File: src/rtl/riscv_multicycle_ctrl.sv
// riscv_multicycle_ctrl: multi-cycle RV32I control FSM over a shared req/ready memory port.
// Define RISCV_MC_PERF_EN to add the cycle_count/instret performance counters.
module riscv_multicycle_ctrl #(
    parameter int ALU_CTRL_W = 4,
    parameter int MAX_WAIT   = 16
`ifdef RISCV_MC_PERF_EN
    ,
    parameter int PERF_W     = 32
`endif
) (
    input  logic                  clk,
    input  logic                  reset,
    input  logic [6:0]            opcode,
    input  logic [2:0]            funct3,
    input  logic                  funct7b5,
    input  logic                  N,
    input  logic                  Z,
    input  logic                  C,
    input  logic                  V,
    input  logic                  mem_ready,
    output logic                  mem_req,
    output logic                  mem_wren,
    output logic                  addr_sel,
    output logic                  ir_wren,
    output logic                  pc_wren,
    output logic                  regfile_wren,
    output logic [1:0]            alu_asel,
    output logic [1:0]            alu_bsel,
    output logic [1:0]            result_sel,
    output logic [2:0]            ximm_sel,
    output logic [ALU_CTRL_W-1:0] alu_control,
    output logic                  fault,
    output logic [3:0]            state
`ifdef RISCV_MC_PERF_EN
    ,
    output logic [PERF_W-1:0]     cycle_count,
    output logic [PERF_W-1:0]     instret
`endif
);
    typedef enum logic [3:0] {
        S_FETCH  = 4'd0,  S_DECODE = 4'd1,  S_MEMADR = 4'd2,  S_MEMRD = 4'd3,
        S_MEMWB  = 4'd4,  S_MEMWR  = 4'd5,  S_EXECR  = 4'd6,  S_EXECI = 4'd7,
        S_ALUWB  = 4'd8,  S_BRANCH = 4'd9,  S_JAL    = 4'd10, S_JALR  = 4'd11,
        S_UPPER  = 4'd12, S_FAULT  = 4'd15
    } state_t;
    localparam int WW = MAX_WAIT > 1 ? $clog2(MAX_WAIT + 1) : 1;
    state_t cur, nxt;
    logic [WW-1:0] wait_cnt;
    logic taken, bad_br, is_jalr, is_jump;
    logic [3:0] op_r, op_i;
    // ALU op is {funct3, sub/arith bit}, so ADD=0 and SUB=1
    assign op_r = {funct3, funct7b5 & (funct3 == 3'b000 || funct3 == 3'b101)};
    assign op_i = {funct3, funct7b5 & (funct3 == 3'b101)};
    assign taken = (funct3[2] ? (funct3[1] ? !C : N ^ V) : Z) ^ funct3[0];
    assign bad_br = funct3[2:1] == 2'b01;
    assign is_jalr = opcode == 7'b1100111;
    assign is_jump = is_jalr || opcode == 7'b1101111;
    always_ff @(posedge clk) begin
        if (reset) begin
            cur <= S_FETCH;
            wait_cnt <= '0;
        end else begin
            cur <= nxt;
            wait_cnt <= (mem_req && !mem_ready && nxt == cur) ? wait_cnt + 1'b1 : '0;
        end
    end
    always_comb begin
        nxt = cur;
        mem_req = 1'b0;
        mem_wren = 1'b0;
        addr_sel = 1'b0;
        ir_wren = 1'b0;
        pc_wren = 1'b0;
        regfile_wren = 1'b0;
        alu_asel = 2'd0;
        alu_bsel = 2'd0;
        result_sel = 2'd0;
        ximm_sel = 3'd0;
        alu_control = '0;
        fault = 1'b0;
        state = reset ? 4'd0 : cur;
        if (!reset) begin
            case (cur)
                S_FETCH: begin
                    mem_req = 1'b1;
                    alu_bsel = 2'd2;
                    result_sel = 2'd2;
                    ir_wren = mem_ready;
                    pc_wren = mem_ready;
                    nxt = mem_ready ? S_DECODE : S_FETCH;
                end
                S_DECODE: begin
                    alu_asel = 2'd1;
                    alu_bsel = 2'd1;
                    ximm_sel = 3'd2;
                    nxt = (opcode == 7'b0000011 || opcode == 7'b0100011) ? S_MEMADR :
                          opcode == 7'b0110011 ? S_EXECR :
                          opcode == 7'b0010011 ? S_EXECI :
                          opcode == 7'b1100011 ? S_BRANCH :
                          opcode == 7'b1101111 ? S_JAL :
                          opcode == 7'b1100111 ? S_JALR :
                          (opcode == 7'b0110111 || opcode == 7'b0010111) ? S_UPPER : S_FAULT;
                end
                S_MEMADR: begin
                    alu_asel = 2'd2;
                    alu_bsel = 2'd1;
                    ximm_sel = opcode[5] ? 3'd1 : 3'd0;
                    nxt = opcode[5] ? S_MEMWR : S_MEMRD;
                end
                S_MEMRD: begin
                    mem_req = 1'b1;
                    addr_sel = 1'b1;
                    nxt = mem_ready ? S_MEMWB : S_MEMRD;
                end
                S_MEMWB: begin
                    result_sel = 2'd1;
                    regfile_wren = 1'b1;
                    nxt = S_FETCH;
                end
                S_MEMWR: begin
                    mem_req = 1'b1;
                    mem_wren = 1'b1;
                    addr_sel = 1'b1;
                    nxt = mem_ready ? S_FETCH : S_MEMWR;
                end
                S_EXECR: begin
                    alu_asel = 2'd2;
                    alu_control = ALU_CTRL_W'(op_r);
                    nxt = S_ALUWB;
                end
                S_EXECI: begin
                    alu_asel = 2'd2;
                    alu_bsel = 2'd1;
                    alu_control = ALU_CTRL_W'(op_i);
                    nxt = S_ALUWB;
                end
                S_ALUWB: begin
                    // after JAL/JALR this second sub-cycle loads PC with the jump target
                    regfile_wren = !is_jump;
                    pc_wren = is_jump;
                    result_sel = is_jump ? 2'd2 : 2'd0;
                    alu_asel = is_jump ? (is_jalr ? 2'd2 : 2'd1) : 2'd0;
                    alu_bsel = is_jump ? 2'd1 : 2'd0;
                    ximm_sel = (is_jump && !is_jalr) ? 3'd3 : 3'd0;
                    nxt = S_FETCH;
                end
                S_BRANCH: begin
                    alu_asel = 2'd2;
                    alu_control = ALU_CTRL_W'(1);
                    pc_wren = taken && !bad_br;
                    nxt = bad_br ? S_FAULT : S_FETCH;
                end
                S_JAL, S_JALR: begin
                    regfile_wren = 1'b1;
                    result_sel = 2'd2;
                    alu_asel = 2'd1;
                    alu_bsel = 2'd2;
                    nxt = S_ALUWB;
                end
                S_UPPER: begin
                    alu_asel = opcode[5] ? 2'd2 : 2'd1;
                    alu_bsel = 2'd1;
                    ximm_sel = 3'd4;
                    nxt = S_ALUWB;
                end
                S_FAULT: fault = 1'b1;
                default: nxt = S_FAULT;
            endcase
            if (MAX_WAIT != 0 && mem_req && !mem_ready && wait_cnt == WW'(MAX_WAIT - 1)) nxt = S_FAULT;
        end
    end
`ifdef RISCV_MC_PERF_EN
    logic [PERF_W-1:0] cyc_q, ret_q;
    always_ff @(posedge clk) begin
        if (reset) begin
            cyc_q <= '0;
            ret_q <= '0;
        end else begin
            cyc_q <= cyc_q + 1'b1;
            ret_q <= ret_q + PERF_W'(cur != S_FETCH && nxt == S_FETCH);
        end
    end
    assign cycle_count = reset ? '0 : cyc_q;
    assign instret = reset ? '0 : ret_q;
`endif
endmodule

File: config.mk
export PLATFORM = asap7
export DESIGN_NAME = riscv_multicycle_ctrl
export DESIGN_NICKNAME = d
export VERILOG_FILES = /design/src/rtl/riscv_multicycle_ctrl.sv
export SDC_FILE = /design/constraint.sdc
export NUM_CORES = 1
export LEC_CHECK = 0
export BUFFER_PORTS_ARGS = -buffer_cell BUFx2_ASAP7_75t_R
export CORE_UTILIZATION = 32
export CORNER = BC
export CTS_BUF_LIST = BUFx16f_ASAP7_75t_R
export DETAILED_ROUTE_END_ITERATION = 12
export GPL_TIMING_DRIVEN = 0
export PLACE_DENSITY = 0.62
export SYNTH_ARGS = -nofsm -noshare
export SYNTH_HDL_FRONTEND = slang
export SYNTH_SLANG_ARGS = --single-unit
File: constraint.sdc
# times in ps, capacitances in fF
create_clock -name clk -period 271 [get_ports clk]
set_input_delay 27.1 -clock clk [delete_from_list [all_inputs] [get_ports clk]]
set_output_delay 27.1 -clock clk [all_outputs]
set_load 0.5 [all_outputs]
== Word-level counts from Yosys, hierarchy flattened ==
Index checks and enable logic that the tools add are counted.
Storage, ports and cells
  flip-flop bits (word level): 9
  output and inout port bits: 24
  logic and storage cells: 111
Cells by class
  $add $sub $neg: 1
  eq/ne operators: 26
  multiplexer cells: 50
  bitwise gates (word level): 5
  reductions and logical operators: 27
Operators by type and width (count)
  4-bit case mux with 9 select lines: 1
  4-bit 2-to-1 mux: 8
  4-bit equality test (second input constant): 6
  7-bit by 6-bit equality test with 1-bit output (second input constant): 3
  7-bit equality test (second input constant): 3
  3-bit 2-to-1 mux: 7
  1-bit 2-to-1 mux: 18
  2-bit 2-to-1 mux: 9
  4-bit by 3-bit equality test with 1-bit output (second input constant): 4
  7-bit by 5-bit equality test with 1-bit output (second input constant): 2
  2-bit case mux with 3 select lines: 2
  3-bit case mux with 4 select lines: 1
  4-bit case mux with 3 select lines: 1
  3-bit OR reduction: 4
  4-bit by 2-bit equality test with 1-bit output (second input constant): 2
  2-bit case mux with 4 select lines: 1
  4-bit OR reduction: 2
  7-bit by 2-bit equality test with 1-bit output (second input constant): 1
  1-bit logical AND: 6
  2-bit OR reduction: 3
  5-bit by 1-bit adder with 5-bit output (second input constant): 1
  5-bit by 4-bit equality test with 1-bit output (second input constant): 1
  1-bit logical NOT: 5
  5-bit OR reduction: 1
  12 further kinds: 17

== Depth between registers and ports, before layout ==
Gate-level depths: netlist of the first run.
  depth in word-level cells: 16
  gate-level depth with buffers: 7

== Least setup slack after synthesis of the first run ==
OpenSTA, ideal clock, no wires.
  path kind: register to output
  from: register cur[0]
  to: output alu_control[0]
  data arrival time: 145.4 ps
  required time: 243.9 ps
  path slack: 98.5 ps
  stages on the path, launching flop included: 7
  path through: DFFHQNx1 > BUFx3 > BUFx3 > AND3x1 > AO21x1 > AND5x1 > OA21x2
On the way
  cells in the longest elaborated chain, start to end: 3
  elaborated cells between the ends (all ways): 5
RTL lines
  start: declaration: RTL line 47  | state_t cur, nxt;
  start signal: assignment: RTL line 63  | cur <= nxt;
  4-bit equality test or 4-bit by 3-bit equality test with 1-bit output (tied branches): RTL line 83  | case (cur)
  4-bit case mux with 3 select lines (*): RTL line 83
  4-bit 2-to-1 mux (*): RTL line 82  | if (!reset) begin
  end: declaration: RTL line 31  | output logic [ALU_CTRL_W-1:0] alu_control,
Mark *: on every way between the ends. The rest lies on a longest branch, timed or not.

== Final worst setup path of the first run ==
  from: register cur[3]
  to: output pc_wren
On the way
  cells in the longest elaborated chain, start to end: 3
  elaborated cells between the ends (all ways): 5
RTL lines
  4-bit equality test or 4-bit logical NOT (tied branches): RTL line 83
  1-bit case mux with 3 select lines (*): RTL line 83
  1-bit 2-to-1 mux (*): RTL line 82
  end: declaration: RTL line 25  | output logic pc_wren,
Marked as above.

==> results of run 1 <==
[critical path, stage by stage, from the launching register on]
cell,delay (ps)
DFFHQNx1,47
INVx1,27
NAND2x1,21
NOR3x1,21
AO21x1,19
AO32x1,21
BUFx2,13
[cells in the mapped netlist]
cell type | n | area, sq um
INVx1 | 17 | 0.744
AND3x1 | 14 | 1.22
NAND2x1 | 13 | 1.14
AND2x2 | 12 | 1.05
OA21x2 | 11 | 1.12
DFFHQNx1 | 9 | 2.62
AO21x1 | 8 | 0.700
AOI21x1 | 7 | 0.816
BUFx2 | 7 | 0.510
NOR2x1 | 7 | 0.612
AND4x1 | 6 | 0.612
OR4x1 | 6 | 0.612
OA211x2 | 5 | 0.583
OR5x1 | 5 | 0.583
XNOR2x2 | 4 | 0.642
OR2x2 | 3 | 0.262
OR3x1 | 3 | 0.262
XOR2x2 | 3 | 0.481
AO32x1 | 2 | 0.233
AOI211x1 | 2 | 0.350
BUFx3 | 2 | 0.175
OAI21x1 | 2 | 0.233
AND5x1 | 1 | 0.117
AO221x1 | 1 | 0.146
INVx3 | 1 | 0.0729
NOR3x1 | 1 | 0.160
[area by class of cell]
class	count	share of cell area
multi-input cells	116	0.555
repair buffers	41	0.139
flip-flops and latches	9	0.122
well taps	50	0.0677
clock buffers	3	0.0447
inverters	18	0.0379
plain buffers	9	0.0318
clock inverters	1	0.00271
[metrics by stage]
stage               cell area [sq um]  hold WS, ps  setup slack, ps
floorplan                        16.1         43.9             98.5
global placement                 20.5         44.8             73.8
detailed placement               20.5         45.5             75.4
CTS                              21.5         35.8             46.3
global route                     21.5         38.0             38.5
finish                           21.5         35.7             45.1
[metal layers]
layer	share of wire	up-vias
M3	0.46	98
M1	-	629
M2	0.40	807
M4	0.10	22
M7	0	-
M5	0.038	0
M6	0	0
[worst paths after layout]
kind	from	end	slack (ps)	cells after the start
min	reset	cur[2]$_SDFF_PP0_	36	3
min reg2reg	wait_cnt[3]$_SDFF_PP0_	wait_cnt[3]$_SDFF_PP0_	46	2
max	cur[3]$_SDFF_PP0_	pc_wren	45	6
max reg2reg	cur[3]$_SDFF_PP0_	cur[3]$_SDFF_PP0_	88	5
[kinds of logic (layout without fill, tap and decap cells)]
| group | after synthesis | after routing | synth area share |
|---|---|---|---|
| and+or+nand+nor | 71 | 71 | 0.413 |
| buffers and inverters | 27 | 72 | 0.0935 |
| xor gates and xnor gates | 7 | 7 | 0.0699 |
| DFF | 9 | 9 | 0.163 |
| AOI/OAI and AO/OA | 38 | 38 | 0.260 |
[power groups by stage]
stage / clock, uW / combinational, uW / sequential [uW]
global placement: 0 / 374 / 84.4
floorplan: 0 / 304 / 83.6
detailed placement: 0 / 374 / 84.4
CTS: 131 / 375 / 83.4
global route: 133 / 391 / 84.1
finish: 130 / 375 / 83.4
[state kept, by name, indices dropped and copies added (netlist names)]
| register | count |
|---|---|
| wait_cnt | 5 |
| cur | 4 |
[cell usage in the layout, fill, tap and decap left out]
cell,synthesis,routed
AND3x1,14,14
AO221x1,1,1
AOI21x1,7,7
OR2x2,3,3
INVx3,1,1
BUFx16f,0,3
AOI211x1,2,2
OR4x1,6,6
INVx1,17,17
XOR2x2,3,3
OA21x2,11,11
AO21x1,8,8
BUFx2,7,48
XNOR2x2,4,4
OR5x1,5,5
OAI21x1,2,2
AO32x1,2,2
INVx2,0,1
BUFx3,2,2
NOR2x1,7,7
DFFHQNx1,9,9
AND2x2,12,12
OR3x1,3,3
NAND2x1,13,13
OA211x2,5,5
AND4x1,6,6
AND5x1,1,1
NOR3x1,1,1
==> impl_metrics.py, run 1 <==
metrics = {
    "outcome": {
        "status": "complete, no violations",
    },
    "worst_setup_path": {
        "worstPathRequired_ps": 244,
        "critPathCaptureType": "primary output",
        "timing_worst_setup_path_type": "reg -> out",
        "cp_data_arrival_time_ps": 199,
        "critPathLaunchType": "flop",
        "path_max_fanout": 7,
    },
    "job": {
        "maxCapViolations": 0,
    },
    "clock_network": {
        "path_clk_slew_ps": 6,
        "cts_sinks": 9,
        "cts_buffer_depth": 2,
        "cts_tree": "built",
        "cts_buffers": 3,
        "clk_latency_ps": 27,
        "cts_htree_levels": 1,
        "postCtsSetupBuffers": 0,
        "cts_resized": 0,
        "clockRootBuffer": "BUFx16f",
        "cts_hold_buf": 0,
    },
    "global_route": {
        "m2_usage": 0.139,
        "grt_pass1_vias": 1427,
        "grt_max_degree": 11,
        "gr-total-overflow": 0,
        "grt_pass1_wl_microns": 637,
        "grt-busiest-layer": "M2",
        "use_m3": 0.117,
        "grt_util_all_layers": 0.0604,
        "use_m4": 0.0171,
    },
    "yosys": {
        "ys_types": 26,
        "syn_inst": 152,
        "synth_fp_nets": 170,
        "synth-seq-cells": 9,
        "yosysSeqAreaShare": 0.163,
        "yosys_warnings": 1,
        "avgSynthCellArea_sq_um": 0.106,
        "syn_area_sq_um": 16.1,
    },
    "floorplan": {
        "fp.dieW_microns": 9.09,
        "rows": 25,
        "dieArea_sq_um": 82.5,
        "coreArea_sq_um": 47.4,
        "io_pins": 42,
        "initial_core_util": 0.339,
        "fp.dieH_microns": 9.09,
    },
    "sta": {
        "fin_skew_ps": 0.742,
        "fin_crit_sh": 0.834,
        "slew_headroom": 0.859,
        "fmax_mhz": 4430,
        "slew_violations": 0,
        "period_minus_slack_ps": 226,
        "finalSetupViolations": 0,
        "worstMarginPinSlew_ps": 45.2,
        "tns_ps": 0,
        "grt_setup_unrepaired": "no",
        "hold_viol_final": 0,
    },
    "placed_design": {
        "port_buffers": 41,
        "hpwl_microns": 319,
        "place_inst": 243,
        "gp_congestion": 0.515,
    },
    "detailed_routing": {
        "ant_nets": 0,
        "dr_wl_m3_microns": 183,
        "drc": 0,
        "dr_wl_m4_microns": 41,
        "via_per_inst": 6.30,
        "routedWlPerCell_microns": 1.62,
        "wl_m2_microns": 159,
        "vias": 1556,
        "wl_microns": 399,
        "dr.pass1.iters": 2,
        "drt_iter0_drc": 14,
    },
    "power_and_ir_drop": {
        "p_leak_uw": 0.0140,
        "power_frac_clock": 0.221,
        "power.internal_uw": 363,
        "combinationalPowerShare": 0.638,
        "total_power_uw": 588,
        "seqPwrFrac": 0.142,
        "ir_drop_uv": 5540,
        "powerDensity_nw_per_um2": 27300,
        "power.net_switching_uw": 225,
        "sw_frac_of_total": 0.383,
    },
    "final_layout": {
        "layout.cells.non_filler": 247,
        "finalNetCount": 216,
        "nFillCells": 265,
        "drive_above_1_share": 0.472,
        "antenna-diode-count": 0,
        "multi_input_area_sq_um": 11.9,
        "seq_area_sq_um": 2.62,
        "utilization": 0.454,
        "area_growth_pct": 34.0,
    },
    "hold_path": {
        "hold_path.class": "in -> reg",
    },
}
Power figures use the tool's default switching activity.
==> run 2, diff against run 1 <==
--- a/config.mk
+++ b/config.mk
@@ -5,13 +5,14 @@
 export SDC_FILE = /design/constraint.sdc
 export NUM_CORES = 1
 export LEC_CHECK = 0
+export ABC_AREA = 1
 export BUFFER_PORTS_ARGS = -buffer_cell BUFx2_ASAP7_75t_R
 export CORE_UTILIZATION = 32
 export CORNER = BC
 export CTS_BUF_LIST = BUFx16f_ASAP7_75t_R
 export DETAILED_ROUTE_END_ITERATION = 12
 export GPL_TIMING_DRIVEN = 0
-export PLACE_DENSITY = 0.62
+export PLACE_DENSITY = 0.63
 export SYNTH_ARGS = -nofsm -noshare
 export SYNTH_HDL_FRONTEND = slang
 export SYNTH_SLANG_ARGS = --single-unit
==> constraint.sdc (replaced) <==
# times in ps, capacitances in fF
create_clock -name clk -period 183 [get_ports clk]
set_input_delay 18.3 -clock clk [delete_from_list [all_inputs] [get_ports clk]]
set_output_delay 18.3 -clock clk [all_outputs]
set_load 0.5 [all_outputs]
==> impl_metrics.py, run 2 <==
metrics = {
    "outcome": {
        "status": "finished, violations left",
        "violations": "negative setup slack",
    },
    "floorplan": {
        "dieArea_sq_um": 90.5,
        "fp.dieH_microns": 9.51,
        "coreArea_sq_um": 54.3,
        "io_pins": 42,
        "rows": 27,
        "initial_core_util": 0.333,
        "fp.dieW_microns": 9.51,
    },
    "yosys": {
        "synth_comb_area_leader": "simple AND/OR/NAND/NOR gates",
        "synth_async_sr_flop_share": 0,
        "synth_area_leaders": "DFFHQNx1 (15%), NOR2x1 (10%), AOI21x1 (9.0%)",
        "synth-seq-cells": 9,
        "synth_compound_area_frac": 0.249,
        "yosysMostFrequentCell": "NOR2x1",
        "synth_xor_area_frac": 0.0355,
        "avgSynthCellArea_sq_um": 0.108,
        "synth_ff_type": "DFFHQNx1",
        "synth_top_cell_by_area": "DFFHQNx1",
        "syn_area_sq_um": 18.1,
        "synth_commonest_cells": "NOR2x1 (21), INVx1 (20), NAND2x1 (18)",
        "synth_fp_nets": 185,
        "yosys.area_share.simple": 0.467,
        "yosys_warnings": 1,
        "syn_inst": 167,
        "yosysSeqAreaShare": 0.145,
        "synth_top_area_frac": 0.145,
        "synth_fa_ha_area_frac": 0,
        "ys_types": 30,
    },
    "final_layout": {
        "top_regs": "wait_cnt: 5 flops, cur: 4 flops",
        "finalNetCount": 258,
        "regMostFlops": "wait_cnt",
        "utilization": 0.511,
        "largest_register_ffs": 5,
        "final_cell_mix": "BUFx3 (33), BUFx2 (29), NOR2x1 (18)",
        "layout_commonest_cell": "BUFx3",
        "antenna-diode-count": 0,
        "design_area_sq_um": 27.7,
        "drive_above_1_share": 0.548,
        "area_growth_pct": 53.6,
    },
    "sta": {
        "fin_skew_ps": 0.939,
        "period_minus_slack_ps": 205,
        "slew_violations": 0,
        "slew_headroom": 0.799,
        "worstMarginPinSlew_ps": 64.4,
        "grt_setup_unrepaired": "yes",
        "fin_ws_ps": -22.4,
        "hold_viol_final": 0,
        "fin_crit_sh": 1.12,
        "finalSetupViolations": 21,
        "fmax_mhz": 4870,
    },
    "detailed_routing": {
        "wl_m2_microns": 161,
        "wl_microns": 417,
        "vias": 1576,
        "dr_wl_m3_microns": 210,
        "ant_nets": 0,
        "dr_wl_m4_microns": 28,
        "routedWlPerCell_microns": 1.42,
        "drc": 0,
        "dr.pass1.iters": 2,
        "via_per_inst": 5.38,
        "drt_iter0_drc": 8,
    },
    "worst_setup_path": {
        "cp_data_arrival_time_ps": 187,
        "worstSetupStartpoint": "cur[2]$_SDFF_PP0_",
        "worstPathRequired_ps": 165,
        "slowest_stage": "DFFHQNx2",
        "critPathTopFamily": "flip-flops",
        "rrSetupSlack_ps": -19,
        "critPathCaptureType": "primary output",
        "timing_worst_setup_path_type": "reg -> out",
        "crit_chain": "INVx2, NAND2x2, NOR2x1, OA21x2, OR4x1, AOI21x1, BUFx3",
        "r2r-start": "cur[3]$_SDFF_PP0_",
        "path_buf_inv": 2,
        "rr_endpoint": "wait_cnt[3]$_SDFF_PP0_",
        "critPathLaunchType": "flop",
        "crit_path_max_incr_delay_ps": 55,
        "rr_worst_depth": 12,
        "path_max_fanout": 5,
    },
    "global_route": {
        "m2_usage": 0.119,
        "gr-total-overflow": 0,
        "grt_max_degree": 11,
        "use_m4": 0.0179,
        "grt_pass1_vias": 1581,
        "grt-busiest-layer": "M2",
        "grt_pass1_wl_microns": 663,
        "use_m3": 0.116,
        "grt_util_all_layers": 0.0560,
    },
    "power_and_ir_drop": {
        "total_power_uw": 1140,
        "ir_drop_uv": 8560,
        "powerDensity_nw_per_um2": 41300,
        "p_leak_uw": 0.0206,
    },
    "placed_design": {
        "post-place-ws_ps": -15.0,
        "hpwl_microns": 318,
        "dpl_cell_area_sq_um": 22.5,
        "port_buffers": 39,
        "gp_congestion": 0.486,
    },
    "hold_path": {
        "holdCritStartpoint": "opcode[3]",
        "hold_path.class": "in -> reg",
        "hold_end": "cur[0]$_SDFF_PP0_",
        "whs_path_depth": 4,
    },
    "job": {
        "maxCapViolations": 0,
    },
    "clock_network": {
        "path_clk_slew_ps": 6,
        "clk_latency_ps": 27,
        "cts_buffer_depth": 2,
        "cts_buffers": 3,
        "cts_htree_levels": 1,
        "cts_sinks": 9,
        "clockRootBuffer": "BUFx16f",
        "cts_tree": "built",
    },
}
run 2: cells by family (layout without fill, tap and decap cells):
group                     Yosys count  after routing
buffers and inverters              31            103
and+or+nand+nor                    83             83
xor gates and xnor gates            4              4
DFF                                 9              9
AOI/OAI and AO/OA                  40             40
run 2: area by class of cell:
cell class / count / area, sq um
Clock buffer: 3 / 0.962
Timing Repair Buffer: 68 / 6.08
Tap cell: 54 / 1.57
Buffer: 5 / 0.525
Sequential cell: 9 / 2.65
Inverter: 26 / 1.44
Clock inverter: 1 / 0.0437
Fill cell: 296 / 26.6
Multi-Input combinational cell: 127 / 14.5
run 2: worst max path at each step:
stage / end / slack, ps / depth (start not counted)
4_1_cts: alu_control[0] / -24 / 7
5_1_grt: regfile_wren / -27 / 10
3_5_place_dp: pc_wren / -15 / 8
3_3_place_gp: pc_wren / -15 / 8
6_report: alu_control[0] / -22 / 7
2_1_floorplan: wait_cnt[0]$_SDFF_PP0_ / 0.3 / 7
run 2: worst reg2reg max path: cells and delay by family, from the launching register on:
family,cells,stage delay [ps]
AOI/OAI and AO/OA,2,24
DFF,1,36
and+or+nand+nor,5,53
buffers and inverters,5,78
run 2: routing by layer:
metal	vias up	part of all wire
M1	688	-
M2	806	0.39
M3	60	0.50
M4	22	0.067
M5	0	0.038
M6	0	0
M7	-	0
run 2: per-stage QoR:
stage / instances / hold slack [ps] / setup TNS, ps
after floorplan: 167 / 29.9 / 0
after global placement: 260 / 48.9 / -101
after detailed placement: 260 / 49.1 / -99.7
after CTS: 284 / 22.4 / -271
after global routing: 293 / 24.3 / -435
final: 293 / 22.7 / -304
run 2: where the power goes:
part           switching [uW]  total [uW]  internal [uW]
logic                     392         816            423
clock network            38.9         189            150
registers                27.8         140            112
run 2: repair_timing:
action	4_1_cts	5_1_grt
setup endpoints to repair	22	21
setup buffers	20	9
hold buffers	0	0
gates resized for setup	27	17
pin swaps	15	14
==> run 3, diff against run 2 <==
--- a/config.mk
+++ b/config.mk
@@ -7,6 +7,7 @@
 export LEC_CHECK = 0
 export ABC_AREA = 1
 export BUFFER_PORTS_ARGS = -buffer_cell BUFx2_ASAP7_75t_R
+export CORE_MARGIN = 2.5
 export CORE_UTILIZATION = 32
 export CORNER = BC
 export CTS_BUF_LIST = BUFx16f_ASAP7_75t_R
==> impl_metrics.py, run 3 (same netlist as run 2, synthesis figures left out) <==
metrics = {
    "sta": {
        "hold_slack_ps": 21.7,
        "slew_headroom": 0.804,
        "finalSetupViolations": 21,
        "slew_violations": 0,
        "hold_viol_final": 0,
        "fin_crit_sh": 1.14,
        "fmax_mhz": 4790,
        "grt_setup_unrepaired": "yes",
        "fin_skew_ps": 1.18,
        "tns_ps": -269,
        "worstMarginPinSlew_ps": 62.9,
        "fin_ws_ps": -25.6,
        "period_minus_slack_ps": 209,
    },
    "detailed_routing": {
        "dr_wl_m4_microns": 42,
        "routedWlPerCell_microns": 1.57,
        "vias": 1504,
        "wl_microns": 442,
        "ant_nets": 0,
        "drc": 0,
        "via_per_inst": 5.33,
        "dr_wl_m3_microns": 209,
        "drt_iter0_drc": 8,
        "wl_m2_microns": 172,
        "dr.pass1.iters": 3,
    },
    "clock_network": {
        "cts_tree": "built",
        "cts_sinks": 9,
        "cts_hold_buf": 0,
        "cts_htree_levels": 1,
        "cts_buffers": 3,
        "cts_buffer_depth": 2,
        "clockRootBuffer": "BUFx16f",
        "path_clk_slew_ps": 6,
        "clk_latency_ps": 27,
    },
    "final_layout": {
        "antenna-diode-count": 0,
        "largest_register_ffs": 5,
        "finalNetCount": 247,
        "nFillCells": 300,
        "layout.cells.non_filler": 282,
        "drive_above_1_share": 0.518,
        "area_growth_pct": 46.1,
        "regMostFlops": "wait_cnt",
        "final_cell_mix": "BUFx2 (29), BUFx3 (26), NOR2x1 (18)",
        "layout_commonest_cell": "BUFx2",
        "top_regs": "wait_cnt: 5 flops, cur: 4 flops",
    },
    "floorplan": {
        "fp.dieH_microns": 12.5,
        "coreArea_sq_um": 54.3,
        "fp.dieW_microns": 12.5,
        "initial_core_util": 0.333,
        "io_pins": 42,
        "rows": 27,
        "dieArea_sq_um": 157,
    },
    "power_and_ir_drop": {
        "p_leak_uw": 0.0186,
        "ir_drop_uv": 7690,
        "powerDensity_nw_per_um2": 40700,
    },
    "outcome": {
        "violations": "negative setup slack",
        "status": "finished, violations left",
    },
    "worst_setup_path": {
        "cp_data_arrival_time_ps": 190,
        "rr_endpoint": "wait_cnt[4]$_SDFF_PP0_",
        "worstSetupStartpoint": "cur[2]$_SDFF_PP0_",
        "rrSetupSlack_ps": -14,
        "crit_end": "pc_wren",
        "path_max_fanout": 5,
        "r2r-start": "cur[2]$_SDFF_PP0_",
        "timing_worst_setup_path_type": "reg -> out",
        "critPathLaunchType": "flop",
        "critPathCaptureType": "primary output",
        "worstPathRequired_ps": 165,
        "rr_worst_depth": 10,
    },
    "placed_design": {
        "gp_congestion": 0.506,
        "place_inst": 260,
        "port_buffers": 39,
        "post-place-ws_ps": -15.7,
        "hpwl_microns": 382,
    },
    "job": {
        "maxCapViolations": 0,
    },
    "global_route": {
        "grt_pass1_wl_microns": 721,
        "grt_pass1_vias": 1508,
        "grt_util_all_layers": 0.0359,
        "grt_max_degree": 11,
        "gr-total-overflow": 0,
    },
    "hold_path": {
        "holdCritStartpoint": "opcode[3]",
        "hold_path.class": "in -> reg",
    },
}
[run 3: changes by cell type in the layout (fill, tap and decap cells not counted)]
cell,delta
AND2x2,+1
AND2x4,-1
AND3x1,+1
AND3x2,-1
BUFx3,-7
BUFx4f,+1
BUFx6f,-5
NAND2x1,+1
NAND2x2,-1
[run 3: metal layers]
| metal | vias up | GRT usage | part of all wire |
|---|---|---|---|
| M1 | 666 | - | - |
| M2 | 757 | 0.0763 | 0.39 |
| M3 | 59 | 0.0741 | 0.47 |
| M4 | 22 | 0.0132 | 0.095 |
| M5 | 0 | 0.00927 | 0.038 |
| M6 | 0 | 0 | 0 |
| M7 | - | 0 | 0 |
[run 3: layout make-up]
type | instances | area, sq um | share of cell area
multi-input cells | 127 | 14.3 | 0.543
repair buffers | 57 | 4.86 | 0.184
flip-flops and latches | 9 | 2.65 | 0.101
well taps | 54 | 1.57 | 0.0597
inverters | 26 | 1.44 | 0.0547
clock buffers | 3 | 0.962 | 0.0365
plain buffers | 5 | 0.525 | 0.0199
clock inverters | 1 | 0.0437 | 0.00166
[run 3: repair_timing]
item,4_1_cts,5_1_grt
setup endpoints to repair,22,23
setup buffers,17,1
pin swaps,12,6
resized for setup,33,9
[run 3: worst min path at each step]
stage                              endpoint  slack (ps)  cells after the start
after global placement    cur[0]$_SDFF_PP0_          49                      4
after CTS                 cur[0]$_SDFF_PP0_          22                      4
final                     cur[0]$_SDFF_PP0_          22                      4
after global routing      cur[0]$_SDFF_PP0_          23                      4
after detailed placement  cur[0]$_SDFF_PP0_          49                      4
after floorplan           cur[0]$_SDFF_PP0_          30                      3
[run 3: critical path: stages (launching register included)]
cell	delay (ps)
DFFHQNx2	56
NAND2x2	19
INVx2	9
AND2x4	16
AND3x4	19
INVx2	5
AND2x2	14
AOI21x1	7
BUFx3	14
[run 3: stage by stage]
| stage | utilization | power (uW) | area [sq um] |
|---|---|---|---|
| finish | 0.486 | 1070 | 26.4 |
| global route | 0.486 | 1120 | 26.4 |
| CTS | 0.480 | 1050 | 26.1 |
| detailed placement | 0.414 | 676 | 22.5 |
| global placement | 0.414 | 675 | 22.5 |
| floorplan | - | 574 | 18.1 |
[run 3: where the power goes]
group	leakage (uW)	total (uW)	internal [uW]	switching, uW
clock	0.000995	190	150	39.8
sequential	0.00156	140	112	28.1
combinational	0.0161	744	371	373
